<file path="config.mk">
export PLATFORM = ihp-sg13g2
export DESIGN_NAME = hilo_muldiv_sequencer
export DESIGN_NICKNAME = d
export VERILOG_FILES = /design/src/rtl/hilo_muldiv_sequencer.sv
export SDC_FILE = /design/constraint.sdc
export NUM_CORES = 1
export LEC_CHECK = 0
export CORE_MARGIN = 20
export CORE_UTILIZATION = 60
export CTS_CLUSTER_DIAMETER = 30
export CTS_CLUSTER_SIZE = 5
export DETAILED_ROUTE_END_ITERATION = 8
export DONT_BUFFER_PORTS = 1
export PLACE_DENSITY = 0.86
export SYNTH_ARGS = -nofsm -noshare
export SYNTH_HDL_FRONTEND = slang
export SYNTH_SLANG_ARGS = --single-unit
</file>
<file path="constraint.sdc">
create_clock -name CLOCK -period 4.2 [get_ports CLOCK]
set_input_delay 1.05 -clock CLOCK [delete_from_list [all_inputs] [get_ports CLOCK]]
set_output_delay 1.05 -clock CLOCK [all_outputs]
set_load 0.005 [all_outputs]
</file>
<file path="src/rtl/hilo_muldiv_sequencer.sv">
// hilo_muldiv_sequencer: iterative MULT/DIV sequencer owning the architectural HI/LO registers
module hilo_muldiv_sequencer #(
   parameter int XLEN = 32
) (
   input  logic            CLOCK,
   input  logic            RESET,
   input  logic            Start_IN,
   input  logic [2:0]      Op_IN,
   input  logic [XLEN-1:0] OperandA_IN,
   input  logic [XLEN-1:0] OperandB_IN,
   input  logic            ReadHILO_IN,
   input  logic            Flush_IN,
   output logic            Busy_OUT,
   output logic            Stall_OUT,
   output logic            Done_OUT,
   output logic [XLEN-1:0] HI_OUT,
   output logic [XLEN-1:0] LO_OUT
);
   localparam int CW = $clog2(XLEN);
   typedef enum logic [1:0] {IDLE, RUN, FIX} state_t;
   state_t            state_q;
   logic [CW-1:0]     count_q;
   logic              div_q, neg_q, rneg_q, done_q;
   logic [XLEN-1:0]   a_q, b_q, hi_q, lo_q, hi_d, lo_d, quo, rem, sub, a_mag, b_mag;
   logic [2*XLEN-1:0] p_q, p_d, prod;
   logic [XLEN:0]     sum;
   logic              ge, a_neg, b_neg;
   // Signed ops work on magnitudes; unsigned ops pass operands through raw
   assign a_neg = ~Op_IN[0] & OperandA_IN[XLEN-1];
   assign b_neg = ~Op_IN[0] & OperandB_IN[XLEN-1];
   assign a_mag = a_neg ? -OperandA_IN : OperandA_IN;
   assign b_mag = b_neg ? -OperandB_IN : OperandB_IN;
   // One shift-add or restoring-divide step, plus the final sign fix-up of the result
   always_comb begin
      sum  = {1'b0, p_q[2*XLEN-1:XLEN]} + {1'b0, a_q};
      ge   = p_q[2*XLEN-1:XLEN-1] >= {1'b0, b_q};
      sub  = p_q[2*XLEN-2:XLEN-1] - b_q;
      p_d  = div_q ? (ge ? {sub, p_q[XLEN-2:0], 1'b1} : {p_q[2*XLEN-2:0], 1'b0})
                   : (p_q[0] ? {sum, p_q[XLEN-1:1]} : {1'b0, p_q[2*XLEN-1:1]});
      prod = neg_q ? -p_q : p_q;
      quo  = (b_q == '0) ? '1 : (neg_q ? -p_q[XLEN-1:0] : p_q[XLEN-1:0]);
      rem  = rneg_q ? -p_q[2*XLEN-1:XLEN] : p_q[2*XLEN-1:XLEN];
      {hi_d, lo_d} = div_q ? {rem, quo} : prod;
   end
   // Sequencer FSM: accept in IDLE, iterate XLEN times in RUN, commit in FIX
   always_ff @(posedge CLOCK or negedge RESET)
      if (!RESET) begin
         state_q <= IDLE;
         count_q <= '0;
         div_q   <= 1'b0;
         neg_q   <= 1'b0;
         rneg_q  <= 1'b0;
         done_q  <= 1'b0;
         a_q     <= '0;
         b_q     <= '0;
         p_q     <= '0;
         hi_q    <= '0;
         lo_q    <= '0;
      end else begin
         done_q <= 1'b0;
         if (Flush_IN) begin
            state_q <= IDLE;
            count_q <= '0;
         end else
            case (state_q)
               IDLE:
                  if (Start_IN) begin
                     if (Op_IN == 3'b100) hi_q <= OperandA_IN;
                     else if (Op_IN == 3'b101) lo_q <= OperandA_IN;
                     else if (!Op_IN[2]) begin
                        div_q   <= Op_IN[1];
                        neg_q   <= a_neg ^ b_neg;
                        rneg_q  <= a_neg;
                        a_q     <= a_mag;
                        b_q     <= b_mag;
                        p_q     <= {{XLEN{1'b0}}, Op_IN[1] ? a_mag : b_mag};
                        count_q <= '0;
                        state_q <= RUN;
                     end
                  end
               RUN: begin
                  p_q     <= p_d;
                  count_q <= count_q + 1'b1;
                  if (count_q == CW'(XLEN-1)) state_q <= FIX;
               end
               FIX: begin
                  hi_q    <= hi_d;
                  lo_q    <= lo_d;
                  done_q  <= 1'b1;
                  state_q <= IDLE;
               end
               default: state_q <= IDLE;
            endcase
      end
   assign Busy_OUT  = state_q != IDLE;
   assign Stall_OUT = (Start_IN | ReadHILO_IN) & Busy_OUT;
   assign Done_OUT  = done_q;
   assign HI_OUT    = hi_q;
   assign LO_OUT    = lo_q;
endmodule

</file>
Word level (Yosys, flattened, before mapping)
Index checks and enable logic that the tools add are counted.
Widths: inputs -> output; s select.
{"block": "op_classes", "n_reduce_logical": 12, "magnitude_cmp": 1, "n_mux": 38, "addsub": 8, "n_bitwise": 10, "n_eq_ne": 16}
{"operator": "$mux 64", "n": 9}
{"operator": "$mux 32", "n": 11}
{"operator": "$neg 32->32", "n": 4}
{"operator": "$pmux 32 s2", "n": 2}
{"operator": "$pmux 64 s2", "n": 1}
{"operator": "$neg 64->64", "n": 1}
{"operator": "$add 32x32->33", "n": 1}
{"operator": "$ge 33x32->1", "n": 1}
{"operator": "$logic_not 32->1", "n": 1}
{"operator": "$sub 32x32->32", "n": 1}
{"operator": "$mux 5", "n": 5}
{"operator": "$ne 3x3->1 const B", "n": 5}
{"operator": "$reduce_and 5->1", "n": 3}
{"operator": "$mux 2", "n": 6}
{"operator": "$ne 2x2->1 const B", "n": 6}
{"operator": "$reduce_and 6->1", "n": 2}
{"operator": "$pmux 5 s2", "n": 1}
{"operator": "$eq 3x3->1 const B", "n": 2}
{"operator": "$reduce_bool 2->1", "n": 3}
{"operator": "$add 5x1->5 const B", "n": 1}
{"operator": "$eq 5x5->1 const B", "n": 1}
{"operator": "$not 1->1", "n": 5}
{"operator": "$pmux 2 s2", "n": 1}
{"operator": "$reduce_and 4->1", "n": 1}
{"operator": "8 further kinds", "n": 11}
{"block": "totals", "input_bits": 72, "register_bits": 203, "out_inout_bits": 67, "elab_cells": 96}

Longest topological paths before layout
Gate-level depths: netlist (run 1).
{"block": "depth", "word_depth": 9, "mapped_depth": 22, "depth_no_buf": 14}

Least setup slack after synthesis (run 1)
OpenSTA, ideal clock, no wires.
{"block": "synth_path", "path_kind": "input-to-reg", "start": "in OperandB_IN[0]", "end": "reg p_q[31]", "stages": 18, "setup_slack_ns": 1.030, "path_buffers": 4, "t_arrival_ns": 3.053, "t_required_ns": 4.083, "setup_ns": 0.117, "path_cell_list": "buf_2 -> nor4_2 -> and4_1 -> buf_2 -> and4_1 -> buf_2 -> and4_1 -> buf_2 -> nand3_1 -> nor4_1 -> nor2b_1 -> nor2b_2 -> nand3_1 -> o21ai_1 -> nand2_1 -> mux2_1 -> a21oi_1 -> a21o_1"}
{"block": "synth_between", "elab_chain_len": 8}
{"item": "start: declaration", "line": "10", "source": "input logic [XLEN-1:0] OperandB_IN,"}
{"item": "$neg 32->32", "line": "32", "source": "assign b_mag = b_neg ? -OperandB_IN : OperandB_IN;"}
{"item": "$mux 32", "line": "32"}
{"item": "$mux 32", "line": "76", "source": "p_q <= {{XLEN{1'b0}}, Op_IN[1] ? a_mag : b_mag};"}
{"item": "$mux 64", "line": "70", "source": "else if (!Op_IN[2]) begin"}
{"item": "$mux 64", "line": "69", "source": "else if (Op_IN == 3'b101) lo_q <= OperandA_IN;"}
{"item": "$mux 64", "line": "68", "source": "if (Op_IN == 3'b100) hi_q <= OperandA_IN;"}
{"item": "$mux 64", "line": "67", "source": "if (Start_IN) begin"}
{"item": "$pmux 64 s2", "line": "65", "source": "case (state_q)"}
{"item": "end signal: assignment", "line": "76"}
{"item": "end signal: assignment", "line": "82", "source": "p_q <= p_d;"}
{"item": "end: declaration", "line": "25", "source": "logic [2*XLEN-1:0] p_q, p_d, prod;"}
No other way between the ends. The select of a mux whose other input is x is not followed.
A chain may end at the register's enable or synchronous reset.

Worst setup path after layout (run 1)
{"block": "layout_path", "start": "reg p_q[33]", "end": "reg p_q[58]"}
{"block": "layout_between", "elab_chain_len": 4, "word_cells_on_any_way": 7, "classes_between": "add/sub (2); order compare (1); mux (4)"}
{"item": "$add 32x32->33 (tied with other cells)", "line": "35", "source": "sum = {1'b0, p_q[2*XLEN-1:XLEN]} + {1'b0, a_q};"}
{"item": "$mux 64 (on tied branches)", "line": "39, 38"}
{"item": "$mux 64 *", "line": "38", "source": "p_d = div_q ? (ge ? {sub, p_q[XLEN-2:0], 1'b1} : {p_q[2*XLEN-2:0], 1'b0})"}
{"item": "$pmux 64 s2 *", "line": "65"}
Mark *: on every way between the ends. The rest lies on a longest branch, timed or not.

==> results.toml, run 1 <==
[global_routing]
grt_pass1_wl_mm = 115.5
grt_busiest_layer = "Metal2"
grt_overflow_total = 0
grtUsagemetal2_pct = 36.63
metal4_usage_pct = 3.464
grt_use_total_pct = 14.96
antenna_found_initial = 0
gr-usage-metal3_pct = 21.65
grt_start_max_net_pins = 204
grt_pass1_vias = 15100

[status]
status = "complete, but fails checks"
violations = "fanout limit"

[die]
coreArea_um2 = 47060
initial_core_util_pct = 61.17
die_area_um2 = 67100
rows = 57
die_y_um = 259.0
die_w_um = 259.0
taps = 0
num_io_pins = 139

[power_and_ir_drop]
p_per_area_nw_per_um2 = 376.0
leakage_nw = 1258
ir_drop_mv = 8.456
switching_power_mw = 3.880
pwr-share-comb_pct = 30.0
swShare_pct = 32.78
fin_total_pwr_mw = 11.84
p_int_mw = 7.956
seq_power_share_pct = 36.7
pwr-share-clk_pct = 33.3

[synthesis]
ys_seq_area_share_pct = 34.55
ys_ff_latch = 203
synth-warning-count = 1
synth_top_area_share_pct = 34.55
synth_cell_types = 36
syn_area_um2 = 28790
syn_avg_cell_area_um2 = 13.50
ys.flop_type = "dfrbpq_1"
yosys-top-cells-area = "dfrbpq_1 35%, o21ai_1 8.2%, xnor2_1 7.6%, nand2_1 6.9%, buf_1 5.8%"
syn_nets = 2205
yosysTopAreaCell = "dfrbpq_1"
postSynthCellCount = 2133

[critical_path]
cp_max_fo = 8
arrival_ns = 3.75
r2r_start = "p_q[33]"
required_ns = 4.46
worst_setup_path_start_kind = "flop"
startpoint = "p_q[33]"
cpPeakStageDelay_ns = 0.48
cp_cell_sequence = "buf_1, a22oi_1, nor2_1, a221oi_1, nand3b_1, a22oi_1, a22oi_1, nand3_1, nand4_1, nand4_1, a221oi_1, nor2_1, or2_1, a221oi_1, a21o_1"
crit_slowest_cell = "a221oi_1"
crit_type = "reg2reg"
crit_path_end_kind = "flop"

[placed_design]
place.gp.congestion = 0.5462
port_buffers = 0
place_hpwl_mm = 53.04
dpl_worst_slack_ns = 0.7588

[timing]
tns_ns = 0
finClkSkew_ns = 0.009683
drv_slew = 0
fin_crit_sh_pct = 83.10
hold_ws_ns = 0.3117
drv_fanout = 1
hold_viol = 0
rsz0062_at_grt = "no"
slew_headroom_pct = 76.40
setup_viol = 0
worstMarginPinSlew_ns = 0.5917
setup_ws_ns = 0.7099
clock.fmax_mhz = 286.5
finalCriticalPeriod_ns = 3.490

[clock_network]
postCtsSetupBuffers = 0
clk_pin_slew_ns = 0.02
htree_levels = 4
clk_latency_ns = 0.39
post_cts_resized = 0
cts_buffers = 76
cts_sinks = 203
cts-root-buf = "buf_8"
cts_buffer_depth = 3
cts_hold_buf = 0
cts_tree = "built"

[finish]
final_core_util_pct = 66.89
nets = 2136
drive_gt1_share_pct = 5.519
area_delta_synth_final_pct = 9.354
diodes = 0

[route]
vias = 16550
drt_wl_total_mm = 77.38
wl_per_cell_um = 36.81
drc = 0
dr.pass1.iters = 5
dr.first_iter.drc_count = 2036
ant_nets = 0
vias_per_cell = 7.874

[hold_path]
hold_start = "count_q[4]"
hold_class = "reg2reg"

[job]
cap_violations = 0
kinds of logic (layout without fill, tap and decap cells):
kind of cell,count (synthesis),count (layout),share of synthesized area [%]
and+or+nand+nor,717,717,20.88
AOI/OAI and AO/OA,533,533,18.28
buffers and inverters,370,339,9.663
xor gates and xnor gates,231,231,11.65
DFF,203,203,34.55
muxes,79,79,4.980
critical path, delay by kind of cell (launching register included):
family                 cells  cell delay, ns
AOI/OAI and AO/OA          7            1.66
and+or+nand+nor            7            1.32
buffers and inverters      1            0.17
DFF                        1            0.21
worst paths after layout:
kind	endpoint	depth (start not counted)	slack (ns)
setup / recovery	p_q[58]	15	0.71
hold reg to reg	state_q[1]	1	0.31
max in group asynchronous	p_q[6]	0	3.14
min in group asynchronous	LO_OUT[28]	0	0.78
hold / removal	state_q[1]	1	0.31
setup reg to reg	p_q[58]	15	0.71
Yosys cell counts (8+ instances only):
| library cell | n |
|---|---|
| mux2_1 | 79 |
| and4_1 | 9 |
| a22oi_1 | 39 |
| xor2_1 | 80 |
| o21ai_1 | 261 |
| nor4_1 | 21 |
| nand2b_1 | 43 |
| buf_1 | 232 |
| buf_4 | 12 |
| nor3_1 | 39 |
| nand3_1 | 29 |
| inv_1 | 81 |
| or2_1 | 21 |
| a21oi_1 | 156 |
| a221oi_1 | 42 |
| nor2_1 | 176 |
| a21o_1 | 35 |
| buf_2 | 39 |
| nand2_1 | 273 |
| and3_1 | 8 |
| dfrbpq_1 | 203 |
| nand3b_1 | 12 |
| and2_1 | 23 |
| xnor2_1 | 151 |
| nor2b_1 | 29 |
| nand4_1 | 10 |
routing by layer:
| layer | vias up | wire (um) |
|---|---|---|
| Metal1 | 7132 | - |
| Metal2 | 7690 | 33200 |
| Metal3 | 1676 | 31310 |
| Metal4 | 54 | 12370 |
| Metal5 | - | 496 |
cell usage in the layout (no fill, tap or decap), types with 79 or more instances in the layout:
cell type / netlist / final
xor2_1: 80 / 80
inv_1: 81 / 93
a21oi_1: 156 / 156
mux2_1: 79 / 79
buf_16: 0 / 80
dfrbpq_1: 203 / 203
xnor2_1: 151 / 151
o21ai_1: 261 / 261
nand2_1: 273 / 273
buf_1: 232 / 141
nor2_1: 176 / 176
layout make-up:
class | instances | area (um2)
Inverter | 82 | 451.8
Timing Repair Buffer | 141 | 1023
Clock inverter | 28 | 181.4
Sequential cell | 203 | 9945
Multi-Input combinational cell | 1560 | 16060
Fill cell | 1993 | 15580
Clock buffer | 88 | 3818
power groups by stage:
stage	sequential [mW]	clock [mW]	combinational, mW
CTS	4.32	3.92	3.44
global route	4.41	4.01	3.82
floorplan	3.72	0	3.22
detailed placement	4.31	0	3.27
global placement	4.28	0	3.14
finish	4.34	3.94	3.55
through the flow:
step                      instances  area, um2
after detailed placement       1986      27480
after global placement         1986      27480
after CTS                      2102      31480
final                          2102      31480
after global routing           2102      31480
after floorplan                2133      28790
flip-flops by register name (all words and copies together) (netlist names):
| name | cells |
|---|---|
| Done_OUT | 1 |
| count_q | 5 |
| p_q | 64 |
| a_q | 32 |
| HI_OUT | 32 |
| div_q | 1 |
| neg_q | 1 |
| state_q | 2 |
| rneg_q | 1 |
| b_q | 32 |
| LO_OUT | 32 |
(Power assumes the default switching activity.)
==> inputs of run 2 (changes only) <==
==> constraint.sdc (replaced) <==
create_clock -name CLOCK -period 3.4 [get_ports CLOCK]
set_input_delay 0.85 -clock CLOCK [delete_from_list [all_inputs] [get_ports CLOCK]]
set_output_delay 0.85 -clock CLOCK [all_outputs]
set_load 0.005 [all_outputs]
==> run 2 against run 1 <==
The run now ends clean. Critical path depth did not move. Worst hold slack got worse by 0.0010 ns. Register-to-register slack got worse by 0.41 ns. Worst setup slack got worse by 0.41 ns. Clock skew barely moved. Critical path type unchanged. Global-route usage fell by 1.1 points. Maximum frequency rose by 13%. Critical endpoint unchanged. Largest power group unchanged. Core utilization fell by 1.5 points.
==> results.toml, run 2 (same netlist as run 1, synthesis figures left out) <==
[power_and_ir_drop]
p_per_area_nw_per_um2 = 441.2
ir_drop_mv = 21.84
leakage_nw = 1261
switching_power_mw = 4.476
pwr-share-comb_pct = 31.9
p_int_mw = 9.093
fin_total_pwr_mw = 13.57
pwr-share-clk_pct = 28.9
seq_power_share_pct = 39.2
swShare_pct = 32.98

[finish]
mostFrequentLayoutCell = "nand2_1"
layout_common_cells = "273 x nand2_1, 261 x o21ai_1, 203 x dfrbpq_1"
largest_register_ffs = 64
drive_gt1_share_pct = 4.962
regArea_um2 = 9945
final_cells = 2096
nets = 2134
area_delta_synth_final_pct = 6.852
multi_input_area_um2 = 16060
largest_register = "p_q"
diodes = 0
nFillCells = 2136

[critical_path]
reg2reg_to = "p_q[58]"
required_ns = 3.61
crit_path_end_kind = "flop"
r2r_start = "p_q[34]"
cp_max_fo = 7
arrival_ns = 3.31
crit_type = "reg2reg"
r2r_slack_ns = 0.30
worst_setup_path_start_kind = "flop"
reg2regPathDepth = 15

[timing]
setup_ws_ns = 0.3020
setup_viol = 0
hold_viol = 0
tns_ns = 0
clock.fmax_mhz = 322.8
drv_fanout = 0
finalCriticalPeriod_ns = 3.098
rsz0062_at_grt = "no"
drv_slew = 0
fin_crit_sh_pct = 91.12
worstMarginPinSlew_ns = 0.6238
finClkSkew_ns = 0.01015
slew_headroom_pct = 75.12

[hold_path]
hold_start = "count_q[4]"
worstHoldPathCells = 1
whs_endpoint = "state_q[1]"
hold_class = "reg2reg"

[placed_design]
place.gp.congestion = 0.5388
port_buffers = 0
place_hpwl_mm = 53.31
dpl.cell_count = 1996
dpl_worst_slack_ns = 0.1362

[die]
die_w_um = 259.0
coreArea_um2 = 47060
die_area_um2 = 67100
num_io_pins = 139
initial_core_util_pct = 61.17
rows = 57
taps = 0
die_y_um = 259.0

[clock_network]
cts_hold_buf = 0
postCtsSetupBuffers = 0
cts_tree = "built"
cts_buffer_depth = 3
cts_sinks = 203
htree_levels = 3
post_cts_resized = 0
cts_buffers = 64
clk_pin_slew_ns = 0.02
clk_latency_ns = 0.33
cts-root-buf = "buf_8"

[global_routing]
grt_overflow_total = 0
grt_start_max_net_pins = 204
grt_busiest_layer = "Metal2"
grt_pass1_wl_mm = 107.2
antenna_found_initial = 0
metal4_usage_pct = 2.467
grt_pass1_vias = 14530
grtUsagemetal2_pct = 33.72
grt_use_total_pct = 13.85
gr-usage-metal3_pct = 20.71

[route]
vias = 15850
drc = 0
wl_per_cell_um = 34.10
dr.pass1.iters = 5
ant_nets = 0
drt_wl_total_mm = 71.48
dr.first_iter.drc_count = 1849
vias_per_cell = 7.562

[status]
status = "complete, no violations"

[job]
cap_violations = 0
run 2: critical path, stage by stage (launching register included):
cell and delay [ns]:
dfrbpq_1 0.21, buf_1 0.15, a21oi_1 0.09, o21ai_1 0.12, a221oi_1 0.29, nand3b_1 0.15
a22oi_1 0.20, a22oi_1 0.19, nand3_1 0.25, nand4_1 0.10, nand4_1 0.26, a221oi_1 0.42
nor2_1 0.13, or2_1 0.14, a221oi_1 0.15, a21o_1 0.14
run 2: power groups by stage:
stage,clock [mW],combinational (mW),sequential (mW)
final,3.92,4.33,5.32
after global placement,0,3.94,5.28
after detailed placement,0,4.11,5.31
after CTS,3.89,4.21,5.31
after floorplan,0,3.98,4.60
after global routing,4.01,4.69,5.41
run 2: per-layer routing:
metal	wire length [um]	part of all wire [%]	vias up
Metal1	-	-	7136
Metal5	368	0.51	-
Metal2	31840	45	7421
Metal3	29930	42	1251
Metal4	9346	13	41
run 2: final cells by class:
cell class / instances / area share (%)
Sequential cell: 203 / 32.33
Inverter: 82 / 1.469
Clock inverter: 23 / 0.4837
Timing Repair Buffer: 151 / 3.634
Multi-Input combinational cell: 1560 / 52.21
Clock buffer: 77 / 9.869
run 2: stage by stage:
stage / hold slack [ns] / utilization (%) / instance area (um2)
6_report: 0.3107 / 65.36 / 30760
5_1_grt: 0.3278 / 65.36 / 30760
4_1_cts: 0.3094 / 65.36 / 30760
3_5_place_dp: 0.2925 / 58.60 / 27570
3_3_place_gp: 0.2838 / 58.60 / 27570
2_1_floorplan: 0.2701 / - / 28790
run 2: worst max-delay path by stage:
| stage | slack [ns] | startpoint | cells past startpoint | endpoint |
|---|---|---|---|---|
| floorplan | 0.43 | OperandB_IN[0] | 18 | p_q[31] |
| global route | 0.08 | p_q[34] | 15 | p_q[58] |
| detailed placement | 0.14 | OperandA_IN[3] | 14 | p_q[27] |
| CTS | 0.41 | p_q[34] | 15 | p_q[58] |
| finish | 0.30 | p_q[34] | 15 | p_q[58] |
| global placement | 0.24 | OperandA_IN[3] | 14 | p_q[30] |
==> inputs of run 3 (changes only) <==
--- a/config.mk
+++ b/config.mk
@@ -5,6 +5,7 @@
 export SDC_FILE = /design/constraint.sdc
 export NUM_CORES = 1
 export LEC_CHECK = 0
+export CORE_ASPECT_RATIO = 1.5
 export CORE_MARGIN = 20
 export CORE_UTILIZATION = 60
 export CTS_CLUSTER_DIAMETER = 30
==> run 3 against run 2 <==
Core utilization shrank 1.5 points. Largest cell class unchanged. Power decreased by 5.2%. Highest routed layer unchanged. Combinational power shrank 2%. Critical path type is now in2reg.
==> results.toml, run 3 (same netlist as run 1, synthesis figures left out) <==
[power_and_ir_drop]
ir_drop_mv = 5.995
p_per_area_nw_per_um2 = 426.4
p_int_mw = 8.589
leakage_nw = 1292
swShare_pct = 33.19
seq_power_share_pct = 41.3
pwr-share-clk_pct = 25.7
switching_power_mw = 4.268
pwr-share-comb_pct = 33.1

[route]
drc = 0
drt_wl_total_mm = 70.08
vias = 15670
dr.first_iter.drc_count = 1772
vias_per_cell = 7.569
wl_per_cell_um = 33.86
ant_nets = 0
dr.pass1.iters = 5

[timing]
drv_slew = 0
fin_crit_sh_pct = 94.61
clock.fmax_mhz = 310.9
rsz0062_at_grt = "no"
drv_fanout = 0
setup_viol = 0
hold_viol = 0
finalCriticalPeriod_ns = 3.217
setup_ws_ns = 0.1832
tns_ns = 0
slew_headroom_pct = 77.89
finClkSkew_ns = 0.01105
worstMarginPinSlew_ns = 0.5544

[critical_path]
arrival_ns = 3.40
worst_setup_path_start_kind = "input pin"
reg2reg_to = "p_q[58]"
crit_family = "simple AND/OR/NAND/NOR gates"
cp_max_fo = 5
worst-path-buf-inv = 0
reg2regPathDepth = 16
crit_slowest_cell = "nand4_1"
cpPeakStageDelay_ns = 0.32
required_ns = 3.58
crit_path_end_kind = "flop"
r2r_start = "p_q[33]"
r2r_slack_ns = 0.28
crit_type = "in2reg"
cp_cell_sequence = "or4_1, nor4_2, nand4_1, nor4_2, nand2_1, nor3_2, nand3_1, nor3_1, nand2_1, o21ai_1, xor2_1, o21ai_1, nand2_1, o21ai_1"

[clock_network]
clk_latency_ns = 0.31
clk_pin_slew_ns = 0.02
cts_buffer_depth = 3
cts_sinks = 203
cts_hold_buf = 0
cts_buffers = 56
htree_levels = 3
cts_tree = "built"
cts-root-buf = "buf_8"

[finish]
largest_register_ffs = 64
drive_gt1_share_pct = 4.058
nFillCells = 2222
mostFrequentLayoutCell = "nand2_1"
largest_register = "p_q"
multi_input_area_um2 = 16060
area_delta_synth_final_pct = 4.765
layout_common_cells = "273 x nand2_1, 261 x o21ai_1, 203 x dfrbpq_1"
diodes = 0
nets = 2126
regArea_um2 = 9945

[global_routing]
grt_overflow_total = 0
antenna_found_initial = 0
grt_pass1_vias = 14220
grt_start_max_net_pins = 204
grt_pass1_wl_mm = 105.0
grt_use_total_pct = 13.54

[die]
die_area_um2 = 67460
die_y_um = 308.3
initial_core_util_pct = 60.93
coreArea_um2 = 47250
num_io_pins = 139
rows = 70
taps = 0
die_w_um = 218.8

[placed_design]
place.gp.congestion = 0.5299
place_hpwl_mm = 53.69
dpl_worst_slack_ns = 0.07297
port_buffers = 0

[hold_path]
hold_class = "reg2reg"
hold_start = "rneg_q"
whs_endpoint = "rneg_q"
worstHoldPathCells = 2

[job]
cap_violations = 0

[status]
status = "complete, no violations"
-- run 3: cell type report --
type / instances / area share [%]
clock buffer: 62 / 8.315
timing repair buffer: 151 / 3.712
multi-input combinational: 1560 / 53.25
sequential: 203 / 32.98
inverter: 82 / 1.498
clock inverter: 12 / 0.2467
-- run 3: through the flow --
stage | area, um2 | utilization [%] | instances | hold slack (ns) | power (mW)
detailed placement | 27560 | 58.33 | 1994 | 0.2902 | 9.361
finish | 30160 | 63.83 | 2070 | 0.2984 | 12.86
global route | 30160 | 63.83 | 2070 | 0.3266 | 13.42
global placement | 27560 | 58.33 | 1994 | 0.2865 | 9.197
floorplan | 28790 | - | 2133 | 0.2701 | 8.576
CTS | 30140 | 63.80 | 2068 | 0.3000 | 12.73
-- run 3: worst max-delay path by stage --
stage,start,end,slack [ns],depth (start not counted)
2_1_floorplan,OperandB_IN[0],p_q[31],0.43,18
3_3_place_gp,OperandA_IN[3],p_q[27],0.19,14
3_5_place_dp,OperandA_IN[3],p_q[27],0.07,14
4_1_cts,OperandA_IN[3],p_q[27],0.29,14
5_1_grt,p_q[33],p_q[58],0.06,16
6_report,OperandA_IN[3],p_q[27],0.18,14
-- run 3: timing repair --
item / 4_1_cts / 5_1_grt
setup endpoints to repair: 0 / 1
gates resized for setup: 0 / 0
setup buffers: 0 / 2
-- run 3: power groups by stage --
stage	logic (mW)	clock network [mW]	registers [mW]
6_report	4.25	3.30	5.31
4_1_cts	4.15	3.28	5.30
5_1_grt	4.63	3.38	5.40
2_1_floorplan	3.98	0	4.60
3_5_place_dp	4.06	0	5.30
3_3_place_gp	3.92	0	5.27
-- run 3: per-layer routing --
layer   track usage, %  vias up  wire [um]
Metal5         0.04116        -        144
Metal1               -     7110          -
Metal4           2.839       21       9836
Metal2           36.05     7268      33520
Metal3           17.75     1268      26580
-- run 3: tightest hold or removal path: stages (launching register included) --
cell and delay (ns):
dfrbpq_1 0.18, nand2_1 0.04, o21ai_1 0.04
